### config.mk
export PLATFORM = asap7
export DESIGN_NAME = kpscan
export DESIGN_NICKNAME = d
export VERILOG_FILES = /design/src/rtl/kpscan.sv
export SDC_FILE = /design/constraint.sdc
export NUM_CORES = 1
export LEC_CHECK = 0
export BUFFER_PORTS_ARGS = -buffer_cell BUFx3_ASAP7_75t_R
export CAP_MARGIN = 20
export CORE_ASPECT_RATIO = 1.2
export CORE_MARGIN = 1
export CORE_UTILIZATION = 40
export CORNER = TC
export CTS_BUF_LIST = BUFx4_ASAP7_75t_R
export CTS_CLUSTER_DIAMETER = 30
export CTS_CLUSTER_SIZE = 40
export DETAILED_ROUTE_END_ITERATION = 7
export PLACE_DENSITY = 0.66
export SETUP_SLACK_MARGIN = 2.0
export SYNTH_ARGS = -nofsm -noshare
export SYNTH_HDL_FRONTEND = slang
export SYNTH_SLANG_ARGS = --single-unit
### constraint.sdc
# times in ps, capacitances in fF
create_clock -name clk -period 279 [get_ports clk]
set_input_delay 13.95 -clock clk [delete_from_list [all_inputs] [get_ports clk]]
set_output_delay 13.95 -clock clk [all_outputs]
set_load 2 [all_outputs]
### src/rtl/kpscan.sv
`timescale 1ns/1ps
// kpscan: 4x4 matrix keypad scanner with 2-FF row synchronizer and
// sample-based press/release debouncing. Reports a single key as row*4+col.
module kpscan #(
  parameter int SCAN_CYCLES    = 1000,
  parameter int DEBOUNCE_COUNT = 8
) (
  input  logic       clk,
  input  logic       reset_n,
  input  logic [3:0] kpr,
  output logic [3:0] kpc,
  output logic [3:0] key,
  output logic       key_valid,
  output logic       key_press,
  output logic       key_release
);

  localparam int DW = $clog2(SCAN_CYCLES);
  localparam int CW = $clog2(DEBOUNCE_COUNT + 1);
  localparam logic [DW-1:0] DWELL_LAST = DW'(SCAN_CYCLES - 1);
  localparam logic [CW-1:0] CNT_LAST   = CW'(DEBOUNCE_COUNT - 1);

  typedef enum logic [1:0] {SCAN, DEBOUNCE, HELD} state_t;

  state_t          state, state_n;
  logic [3:0]      ks1, ksync;
  logic [DW-1:0]   dwell;
  logic            sample;
  logic            row_hit;
  logic [1:0]      row_idx, col_idx;
  logic [3:0]      kpc_n, kpc_rot;
  logic [3:0]      cand, cand_n;
  logic [CW-1:0]   cnt, cnt_n, rel, rel_n;
  logic [3:0]      key_n;
  logic            valid_n, press_n, release_n;
  logic [1:0]      cand_bit;
  logic            cand_low;

  // Two-stage synchronizer for the asynchronous row inputs.
  always_ff @(posedge clk or negedge reset_n) begin
    // NOTE: sequential logic uses non-blocking (<=) so every flop samples
    // pre-edge values; blocking here would collapse the two stages into one.
    if (!reset_n) begin
      ks1   <= 4'b1111;
      ksync <= 4'b1111;
    end else begin
      ks1   <= kpr;
      ksync <= ks1;
    end
  end

  // Free-running column dwell counter; the last count is the sample point.
  always_ff @(posedge clk or negedge reset_n) begin
    if (!reset_n) dwell <= '0;
    else          dwell <= (dwell == DWELL_LAST) ? '0 : dwell + 1'b1;
  end

  assign sample   = (dwell == DWELL_LAST);
  assign kpc_rot  = {kpc[2:0], kpc[3]};
  assign cand_bit = 2'd3 - cand[3:2];
  assign cand_low = ~ksync[cand_bit];

  // Decode the synchronized rows (exactly one low bit) and the driven column.
  always_comb begin
    // NOTE: every output of a combinational block gets a default first so no
    // path leaves it unassigned, which would otherwise infer a latch.
    row_hit = 1'b1;
    row_idx = 2'd0;
    col_idx = 2'd0;
    case (ksync)
      4'b0111: row_idx = 2'd0;
      4'b1011: row_idx = 2'd1;
      4'b1101: row_idx = 2'd2;
      4'b1110: row_idx = 2'd3;
      default: row_hit = 1'b0;
    endcase
    case (kpc)
      4'b1101: col_idx = 2'd1;
      4'b1011: col_idx = 2'd2;
      4'b0111: col_idx = 2'd3;
      default: col_idx = 2'd0;
    endcase
  end

  // Scan/debounce/held next-state and output logic, evaluated at each sample.
  always_comb begin
    state_n   = state;
    kpc_n     = kpc;
    cand_n    = cand;
    cnt_n     = cnt;
    rel_n     = rel;
    key_n     = key;
    valid_n   = key_valid;
    press_n   = 1'b0;
    release_n = 1'b0;
    if (sample) begin
      case (state)
        SCAN: begin
          if (row_hit) begin
            cand_n  = {row_idx, col_idx};
            cnt_n   = CW'(1);
            state_n = DEBOUNCE;
          end else begin
            kpc_n = kpc_rot;
          end
        end
        DEBOUNCE: begin
          if (row_hit && (row_idx == cand[3:2])) begin
            if (cnt == CNT_LAST) begin
              key_n   = cand;
              valid_n = 1'b1;
              press_n = 1'b1;
              cnt_n   = '0;
              state_n = HELD;
            end else begin
              cnt_n = cnt + 1'b1;
            end
          end else begin
            cnt_n   = '0;
            kpc_n   = kpc_rot;
            state_n = SCAN;
          end
        end
        HELD: begin
          if (cand_low) begin
            rel_n = '0;
          end else if (rel == CNT_LAST) begin
            rel_n     = '0;
            valid_n   = 1'b0;
            release_n = 1'b1;
            kpc_n     = kpc_rot;
            state_n   = SCAN;
          end else begin
            rel_n = rel + 1'b1;
          end
        end
        default: state_n = SCAN;
      endcase
    end
  end

  // State and output registers.
  always_ff @(posedge clk or negedge reset_n) begin
    if (!reset_n) begin
      state       <= SCAN;
      kpc         <= 4'b1110;
      cand        <= 4'd0;
      cnt         <= '0;
      rel         <= '0;
      key         <= 4'd0;
      key_valid   <= 1'b0;
      key_press   <= 1'b0;
      key_release <= 1'b0;
    end else begin
      state       <= state_n;
      kpc         <= kpc_n;
      cand        <= cand_n;
      cnt         <= cnt_n;
      rel         <= rel_n;
      key         <= key_n;
      key_valid   <= valid_n;
      key_press   <= press_n;
      key_release <= release_n;
    end
  end

endmodule
Word-level counts from Yosys, hierarchy flattened:

Cells that the tools add are included.

* flip-flop bits (word level): 43
* input bits: 6
* output and inout port bits: 11
* word-level logic and storage cells: 87

* add/subtract/negate cells: 4
* $lt $le $gt $ge: 1
* equality and inequality tests: 21
* muxes and demuxes: 36
* reductions and logical operators: 13

Operators with widths (number)
* $mux 4: 9
* $eq 4x4->1 const B: 5
* $pmux 2 s3: 3
* $eq 4x3->1 const B: 4
* $mux 1: 14
* $ne 2x2->1 const B: 7
* $pmux 4 s3: 1
* $reduce_and 6->1: 2
* $add 10x1->10 const B: 1
* $eq 10x10->1 const B: 1
* $mux 10: 1
* $mux 2: 5
* $add 4x1->4 const B: 2
* $pmux 4 s2: 1
* $reduce_and 3->1: 2
* $reduce_and 5->1: 1
* $reduce_and 4->1: 1
* $reduce_bool 2->1: 2
* $reduce_or 4->1: 1
* $lt 2x3->1 const B: 1
* $ne 3x3->1 const B: 1
* $reduce_bool 3->1: 1
* $bmux 1 s2: 1
* $eq 2x1->1 const B: 1
* 7 further kinds: 7

Logic depth before layout (Yosys ltp):

Gate-level depths: netlist (run 1).

* word-level depth: 7
* mapped depth: 8
* mapped depth without buffers: 6

Worst setup path after synthesis (run 1):

Ideal clock, no wire load.

* kind: reg-to-reg
* from: register dwell[0]
* to: register dwell[9]
* setup time: 18.7 ps
* data arrival time: 262.5 ps
* data required time: 260.3 ps
* setup slack: -2.2 ps
* cell stages (with the launch flop): 7
* buffers on the path: 0
* period minus slack after synthesis: 281.2 ps
* path through: DFFASRHQNx1 OR4x1 OR2x2 OR3x1 OR3x1 XNOR2x1 AND2x4

* longest elaborated chain between the ends: 2
* elaborated cells on any way between the ends: 3
* classes of those cells: 1 x add/sub; 1 x eq/ne; 1 x mux

Ends and longest elaborated chain
* start, declared: RTL line 27 `logic [DW-1:0] dwell;`
* start signal, assigned: RTL line 55 `else dwell <= (dwell == DWELL_LAST) ? '0 : dwell + 1'b1;`
* $add 10x1->10 or $eq 10x10->1 (tied branches): RTL line 55
* $mux 10 (*): RTL line 55

Mark *: on every way between the ends. The rest lies on a longest branch, timed or not.
A chain may end at the register's enable or synchronous reset.

Worst setup path after layout (run 1):

* from: register ksync[2]
* to: register cnt[2]

* longest elaborated chain between the ends: 6
* elaborated cells on any way between the ends: 13
* classes of those cells: 6 x eq/ne; 4 x mux; 3 x reduce/logical

Ends and longest elaborated chain
* start, declared: RTL line 26 `logic [3:0] ks1, ksync;`
* start signal, assigned: RTL line 48 `ksync <= ks1;`
* $eq 4x4->1 or $eq 4x3->1 (tied branches): RTL line 70 `case (ksync)`
* $pmux 2 s3 or $reduce_or 4->1 (tied branches)
* $eq 2x2->1 or $mux 1 (tied branches): RTL line 108, 70
* $logic_and 1x1->1: RTL line 108 `if (row_hit && (row_idx == cand[3:2])) begin`
* $mux 4: RTL line 108
* $pmux 4 s2: RTL line 97 `case (state)`
* end signal, assigned: RTL line 158 `cnt <= cnt_n;`
* end, declared: RTL line 33 `logic [CW-1:0] cnt, cnt_n, rel, rel_n;`

Several ways; a longest one is shown, not always the timed one.

==> results.txt, run 1 <==
----------------------------------------------------
[Drt]
  Per-cell via count in the routed design ... 5.65
  Final wirelength ... 541 microns
  Wirelength per Cell ... 1.35 microns
  1st-iter DRT viols ... 30
  DRC Markers ... 0
  Via count ... 2264
  Residual antenna-violating net count after detailed routing ... 0
  Detailed-routing iteration count for the pre-antenna-repair pass ... 2

[Floorplanning]
  Die height ... 11.9 microns
  Core area ... 79.8 sq um
  DIE AREA ... 123 sq um
  Number of primary I/O pins ... 17
  Row count ... 36
  Die X ... 10.3 microns
  Initial standard-cell utilization of the core ... 41.2%

[Timing]
  Post-layout minimum cycle time ... 284 ps
  Setup violation total in the final timing report ... 4
  Setup repair after global routing missed its margin ... true
  Clk_skew ... 3.27 ps
  Post-layout worst setup margin ... -5.02 ps
  Count of final max-slew check failures ... 0
  Total Negative Setup Slacks ... -10.2 ps
  Highest attainable clock frequency ... 3520 MHz
  Worst slew slack as a fraction of its limit ... 55.1%
  Final number of hold-violating endpoints ... 0
  Share of the clock period used by the worst path ... 102%
  Slew at the pin closest to its max-slew limit ... 144 ps

[Logic synthesis]
  Area share of the largest cell type after synthesis ... 49.6%
  Syn. warnings ... 1
  Number of distinct library cell variants in the gate-level netlist after synthesis ... 28
  Largest area contributor in the synthesized netlist ... DFFASRHQNx1
  Post-synthesis instance total ... 222
  Synth top area cells ... DFFASRHQNx1 (50%), INVx1 (5.3%), AND4x1 (4.0%)
  Part of the Yosys area used for sequential elements ... 49.6%
  Total of flip-flops plus latches after synthesis ... 43
  Synth Area per Inst ... 0.148 sq um
  Area of the mapped netlist ... 32.9 sq um

[Critical path]
  Category of the most critical setup path ... reg2reg
  Startpoint type of the worst setup path ... flop
  CP max stage delay ... 77 ps
  Dominant delay contributor by cell family on the critical path ... simple AND/OR/NAND/NOR gates
  Critical path data arrival time ... 325 ps
  Highest-delay cell along the critical path ... DFFASRHQNx1
  CP Data Required Time ... 320 ps
  Critical-path cell list ... BUFx3 > OR4x1 > NAND3x1 > OA211x2 > AND5x1 > AO21x2
  Max FO, Critical Path ... 4
  Count of buffering cells on the critical path with inverters included ... 1
  Endpoint class of the critical path ... flop

[CTS]
  Num Clock Sinks ... 43
  H-tree Lvls ... 2
  Max clock buf depth ... 2
  CTS buffer count ... 5
  Insertion delay to the later sink of the worst-skew pair ... 56 ps
  Clk pin slew, worst setup/hold paths ... 25 ps
  TritonCTS clock tree ... done
  CTS root buffer ... BUFx4

[Placement]
  Placer congestion estimate ... 0.538
  Count of buffers inserted at the top-level ports ... 16
  Post-placement worst setup slack ... -4.70 ps
  Dpl hpwl ... 385 microns

[Flow run]
  Max-cap violation count ... 0

[Global route]
  Largest net degree at the start of global routing ... 33
  Total congestion overflow ... 0
  Overall routing resource usage ... 5.69%
  Via count of the first global-routing pass ... 2109
  First-pass GRT wire length ... 914 microns

[Worst hold path]
  Hold Path Class ... in2reg

[Pwr]
  Standby leakage power ... 35.8 nW
  PwrDens ... 5520 nW/um^2
  Max IR drop VDD ... 1.77 mV
  Overall Power ... 0.236 mW

[Layout]
  Fraction of layout instances using a drive strength above 1 ... 37.4%
  Most frequent standard cell in the layout excluding fill and tap cells ... BUFx3
  Area added between synthesis and finish ... 30.3%
  Nets@finish ... 334
  Highest-count cells in the layout ignoring fill and taps ... BUFx3 (44), DFFASRHQNx1 (43), TIEHIx1 (43), INVx1 (39), BUFx2 (16)
  Diode insertion count for antenna repair ... 0

[Status]
  Result of the run ... finished, violations left
  Violated checks ... negative setup slack

----------------------------------------------------
[synth_stat cells (all sizes together)]
master      n
DFFASRHQN  43
INV        40
AO21       16
AND4       13
OA21       13
AND3       12
OR3        11
NOR2       10
AOI21       8
AND2        7
BUF         7
XNOR2       7
OA211       6
NAND2       4
NAND3       4
OAI21       4
OR2         4
XOR2        4
OR4         3
NOR3        2
AND5        1
AO32        1
OR5         1
TIEHI       1
[sequential cells by signal, summed over array words and instances, names as in the netlist]
| name | cells |
|---|---|
| cand | 4 |
| key_valid | 1 |
| state | 2 |
| cnt | 4 |
| ks1 | 4 |
| key | 4 |
| key_press | 1 |
| kpc | 4 |
| rel | 4 |
| dwell | 10 |
| ksync | 4 |
| key_release | 1 |
[worst register-to-register path: stages, from the launching register on]
cell         delay, ps
DFFASRHQNx1         77
BUFx3               30
OR4x1               44
NAND3x1             25
OA211x2             33
AND5x1              41
AO21x2              18
[power breakdown]
group | switching, mW | internal, mW
combinational | 0.0151 | 0.0120
sequential | 0.00152 | 0.112
clock | 0.0599 | 0.0359
[repair_timing]
action,in CTS,in global routing
setup buffers,4,6
hold buffers,16,0
gates resized for setup,2,8
setup endpoints to repair,15,17
hold endpoints to repair,47,0
pin swaps,8,15
[final timing paths]
| path | cells after the start | to | start | slack [ps] |
|---|---|---|---|---|
| setup / recovery | 6 | cnt[2] | ksync[2] | -5 |
| hold / removal | 4 | ks1[0] | kpr[0] | 4 |
| setup reg to reg | 6 | cnt[2] | ksync[2] | -5 |
| hold reg to reg | 1 | ksync[3] | ks1[3] | 46 |
| max in group asynchronous | 5 | dwell[4] | reset_n | 174 |
| min in group asynchronous | 4 | kpc[2] | reset_n | 5 |
[cell families after synthesis]
family                    Yosys count  synth area share, %
xor gates and xnor gates           11                 5.46
other                               1                0.133
buffers and inverters              47                 7.99
and+or+nand+nor                    72                 21.6
DFF                                43                 49.6
AOI/OAI and AO/OA                  48                 15.3
[layer usage]
layer	wire length (microns)	part of all wire [%]	global-route usage [%]	vias to the layer above
M7	0	0	0	-
M6	0	0	0	0
M5	5	0.92	1.15	0
M4	35	6.5	1.64	7
M3	296	55	12.9	89
M2	203	38	11.8	1262
M1	-	-	-	906
[final cells by class]
class / count / area [sq um]
clock buffers: 5 / 0.510
clock inverters: 3 / 0.190
fillers: 411 / 37.0
inverters: 40 / 1.78
multi-input cells: 131 / 14.4
flip-flops and latches: 43 / 16.3
well taps: 72 / 2.10
tie cells: 43 / 1.88
repair buffers: 64 / 5.60
[metrics by stage]
stage | instances | hold slack (ps) | cell area, sq um | utilization (%)
floorplan | 264 | -12.7 | 34.7 | -
global placement | 367 | 17.9 | 39.4 | 49.4
detailed placement | 367 | 18.0 | 39.4 | 49.4
CTS | 395 | 3.63 | 41.8 | 52.4
global route | 401 | 3.44 | 42.8 | 53.7
finish | 401 | 4.34 | 42.8 | 53.7
No activity file was read; power rests on OpenSTA's default activity.
==> run 2, diff against run 1 <==
--- a/config.mk
+++ b/config.mk
@@ -15,8 +15,10 @@
 export CTS_CLUSTER_DIAMETER = 30
 export CTS_CLUSTER_SIZE = 40
 export DETAILED_ROUTE_END_ITERATION = 7
-export PLACE_DENSITY = 0.66
+export GPL_ROUTABILITY_DRIVEN = 0
+export PLACE_DENSITY = 0.61
 export SETUP_SLACK_MARGIN = 2.0
+export SKIP_CTS_REPAIR_TIMING = 1
 export SYNTH_ARGS = -nofsm -noshare
 export SYNTH_HDL_FRONTEND = slang
 export SYNTH_SLANG_ARGS = --single-unit
==> run 2 against run 1 <==
The flow now finishes without violations; first-iteration DRC count up 23%; cell area down 0.61%; largest power group unchanged; cell count down 0.50%; non-clock buffer count down 2; clock skew up 0.76 ps; sequential cell count unchanged; global-route usage about the same; sequential share of layout area up 0.23 points.
==> results.txt, run 2 (synthesis gave the netlist of run 1 again) <==
----------------------------------------------------
[Status]
  Result of the run ... complete, no violations

[Critical path]
  CP max stage delay ... 78 ps
  Max FO, Critical Path ... 5
  Highest-delay cell along the critical path ... DFFASRHQNx1
  Startpoint type of the worst setup path ... flop
  CP Data Required Time ... 320 ps
  Category of the most critical setup path ... reg2reg
  Endpoint class of the critical path ... flop
  Critical path data arrival time ... 320 ps
  Critical-path cell list ... BUFx3 > OR4x1 > NAND3x1 > OA211x2 > AND5x1 > AO21x2

[Placement]
  Dpl hpwl ... 404 microns
  Cell area after placement ... 39.6 sq um
  Count of buffers inserted at the top-level ports ... 16

[CTS]
  CTS buffer count ... 5
  Clk pin slew, worst setup/hold paths ... 25 ps
  Insertion delay to the later sink of the worst-skew pair ... 57 ps
  Max clock buf depth ... 2
  Num Clock Sinks ... 43
  H-tree Lvls ... 2
  CTS root buffer ... BUFx4
  TritonCTS clock tree ... done

[Global route]
  Total congestion overflow ... 0
  Largest net degree at the start of global routing ... 44
  Via count of the first global-routing pass ... 2036
  First-pass GRT wire length ... 900 microns
  Overall routing resource usage ... 5.67%

[Drt]
  Residual antenna-violating net count after detailed routing ... 0
  Final wirelength ... 555 microns
  DRC Markers ... 0
  Detailed-routing iteration count for the pre-antenna-repair pass ... 3
  Via count ... 2250
  1st-iter DRT viols ... 37
  Per-cell via count in the routed design ... 5.64
  Wirelength per Cell ... 1.39 microns

[Timing]
  Setup repair after global routing missed its margin ... true
  Final number of hold-violating endpoints ... 0
  Slew at the pin closest to its max-slew limit ... 147 ps
  Count of final max-slew check failures ... 0
  Worst slew slack as a fraction of its limit ... 54.2%
  Clk_skew ... 4.04 ps
  Setup violation total in the final timing report ... 0
  Share of the clock period used by the worst path ... 99.8%
  Highest attainable clock frequency ... 3590 MHz
  Total Negative Setup Slacks ... 0 ps
  Post-layout minimum cycle time ... 279 ps

[Floorplanning]
  Die height ... 11.9 microns
  Die X ... 10.3 microns
  Core area ... 79.8 sq um
  DIE AREA ... 123 sq um
  Number of primary I/O pins ... 17
  Row count ... 36
  Initial standard-cell utilization of the core ... 41.2%

[Layout]
  Largest register FFs ... 10
  Register containing the most flip-flops in the final layout ... dwell
  Fraction of layout instances using a drive strength above 1 ... 36.4%
  Area added between synthesis and finish ... 29.5%
  Highest-count cells in the layout ignoring fill and taps ... DFFASRHQNx1 (43), TIEHIx1 (43), INVx1 (40), BUFx3 (40), BUFx2 (16)
  Fill cell instance count of the final layout ... 427
  Nets@finish ... 332
  Final core area utilization ... 53.3%
  Post-route design area ... 42.5 sq um
  Diode insertion count for antenna repair ... 0

[Pwr]
  Overall Power ... 0.234 mW
  Standby leakage power ... 35.8 nW
  PwrDens ... 5500 nW/um^2
  Max IR drop VDD ... 2.39 mV

[Worst hold path]
  Hold Path Class ... in2reg

[Flow run]
  Max-cap violation count ... 0

----------------------------------------------------
## run 2: cell types whose count changed in the layout (fill, tap and decap cells not counted), sizes merged
| cell | before | now |
|---|---|---|
| BUF | 69 | 67 |
## run 2: power breakdown
part / internal, mW / switching, mW
registers: 0.112 / 0.00123
logic: 0.0109 / 0.0146
clock network: 0.0359 / 0.0597
## run 2: cell type report
type	instances	area, sq um	share of cell area (%)
clock buffers	5	0.510	1.20
clock inverters	3	0.190	0.446
inverters	40	1.75	4.11
multi-input cells	131	14.3	33.6
flip-flops and latches	43	16.3	38.3
well taps	72	2.10	4.93
tie cells	43	1.88	4.42
repair buffers	62	5.54	13.0
## run 2: layer usage
| layer | global-route usage (%) | routed length, microns | up-vias |
|---|---|---|---|
| M6 | 0 | 0 | 0 |
| M2 | 11.1 | 204 | 1274 |
| M5 | 1.54 | 10 | 0 |
| M7 | 0 | 0 | - |
| M4 | 1.90 | 33 | 10 |
| M1 | - | - | 901 |
| M3 | 12.9 | 307 | 65 |
## run 2: path summary, 6_finish.rpt
check                          from  endpoint  slack (ps)  cells after the start
hold / removal               kpr[2]    ks1[2]           4                      4
setup / recovery           ksync[3]    cnt[2]         0.4                      6
setup reg to reg           ksync[3]    cnt[2]         0.4                      6
max in group asynchronous   reset_n    rel[1]         170                      5
hold reg to reg              ks1[0]  ksync[0]          47                      1
min in group asynchronous   reset_n    kpc[1]           6                      4
## run 2: worst max-delay path, delay by kind of cell, from the launching register on
family          cells  cell delay [ps]
buf+inv             1               29
simple gates        3              105
flops               1               78
compound gates      2               51
## run 2: stage by stage
stage | setup slack (ps) | cells | hold slack, ps
after floorplan | 0.976 | 264 | -12.7
after global placement | 1.41 | 368 | 18.0
after detailed placement | -3.14 | 368 | 18.0
after CTS | -3.62 | 376 | -47.6
after global routing | -6.99 | 399 | 1.45
final | 0.437 | 399 | 4.30
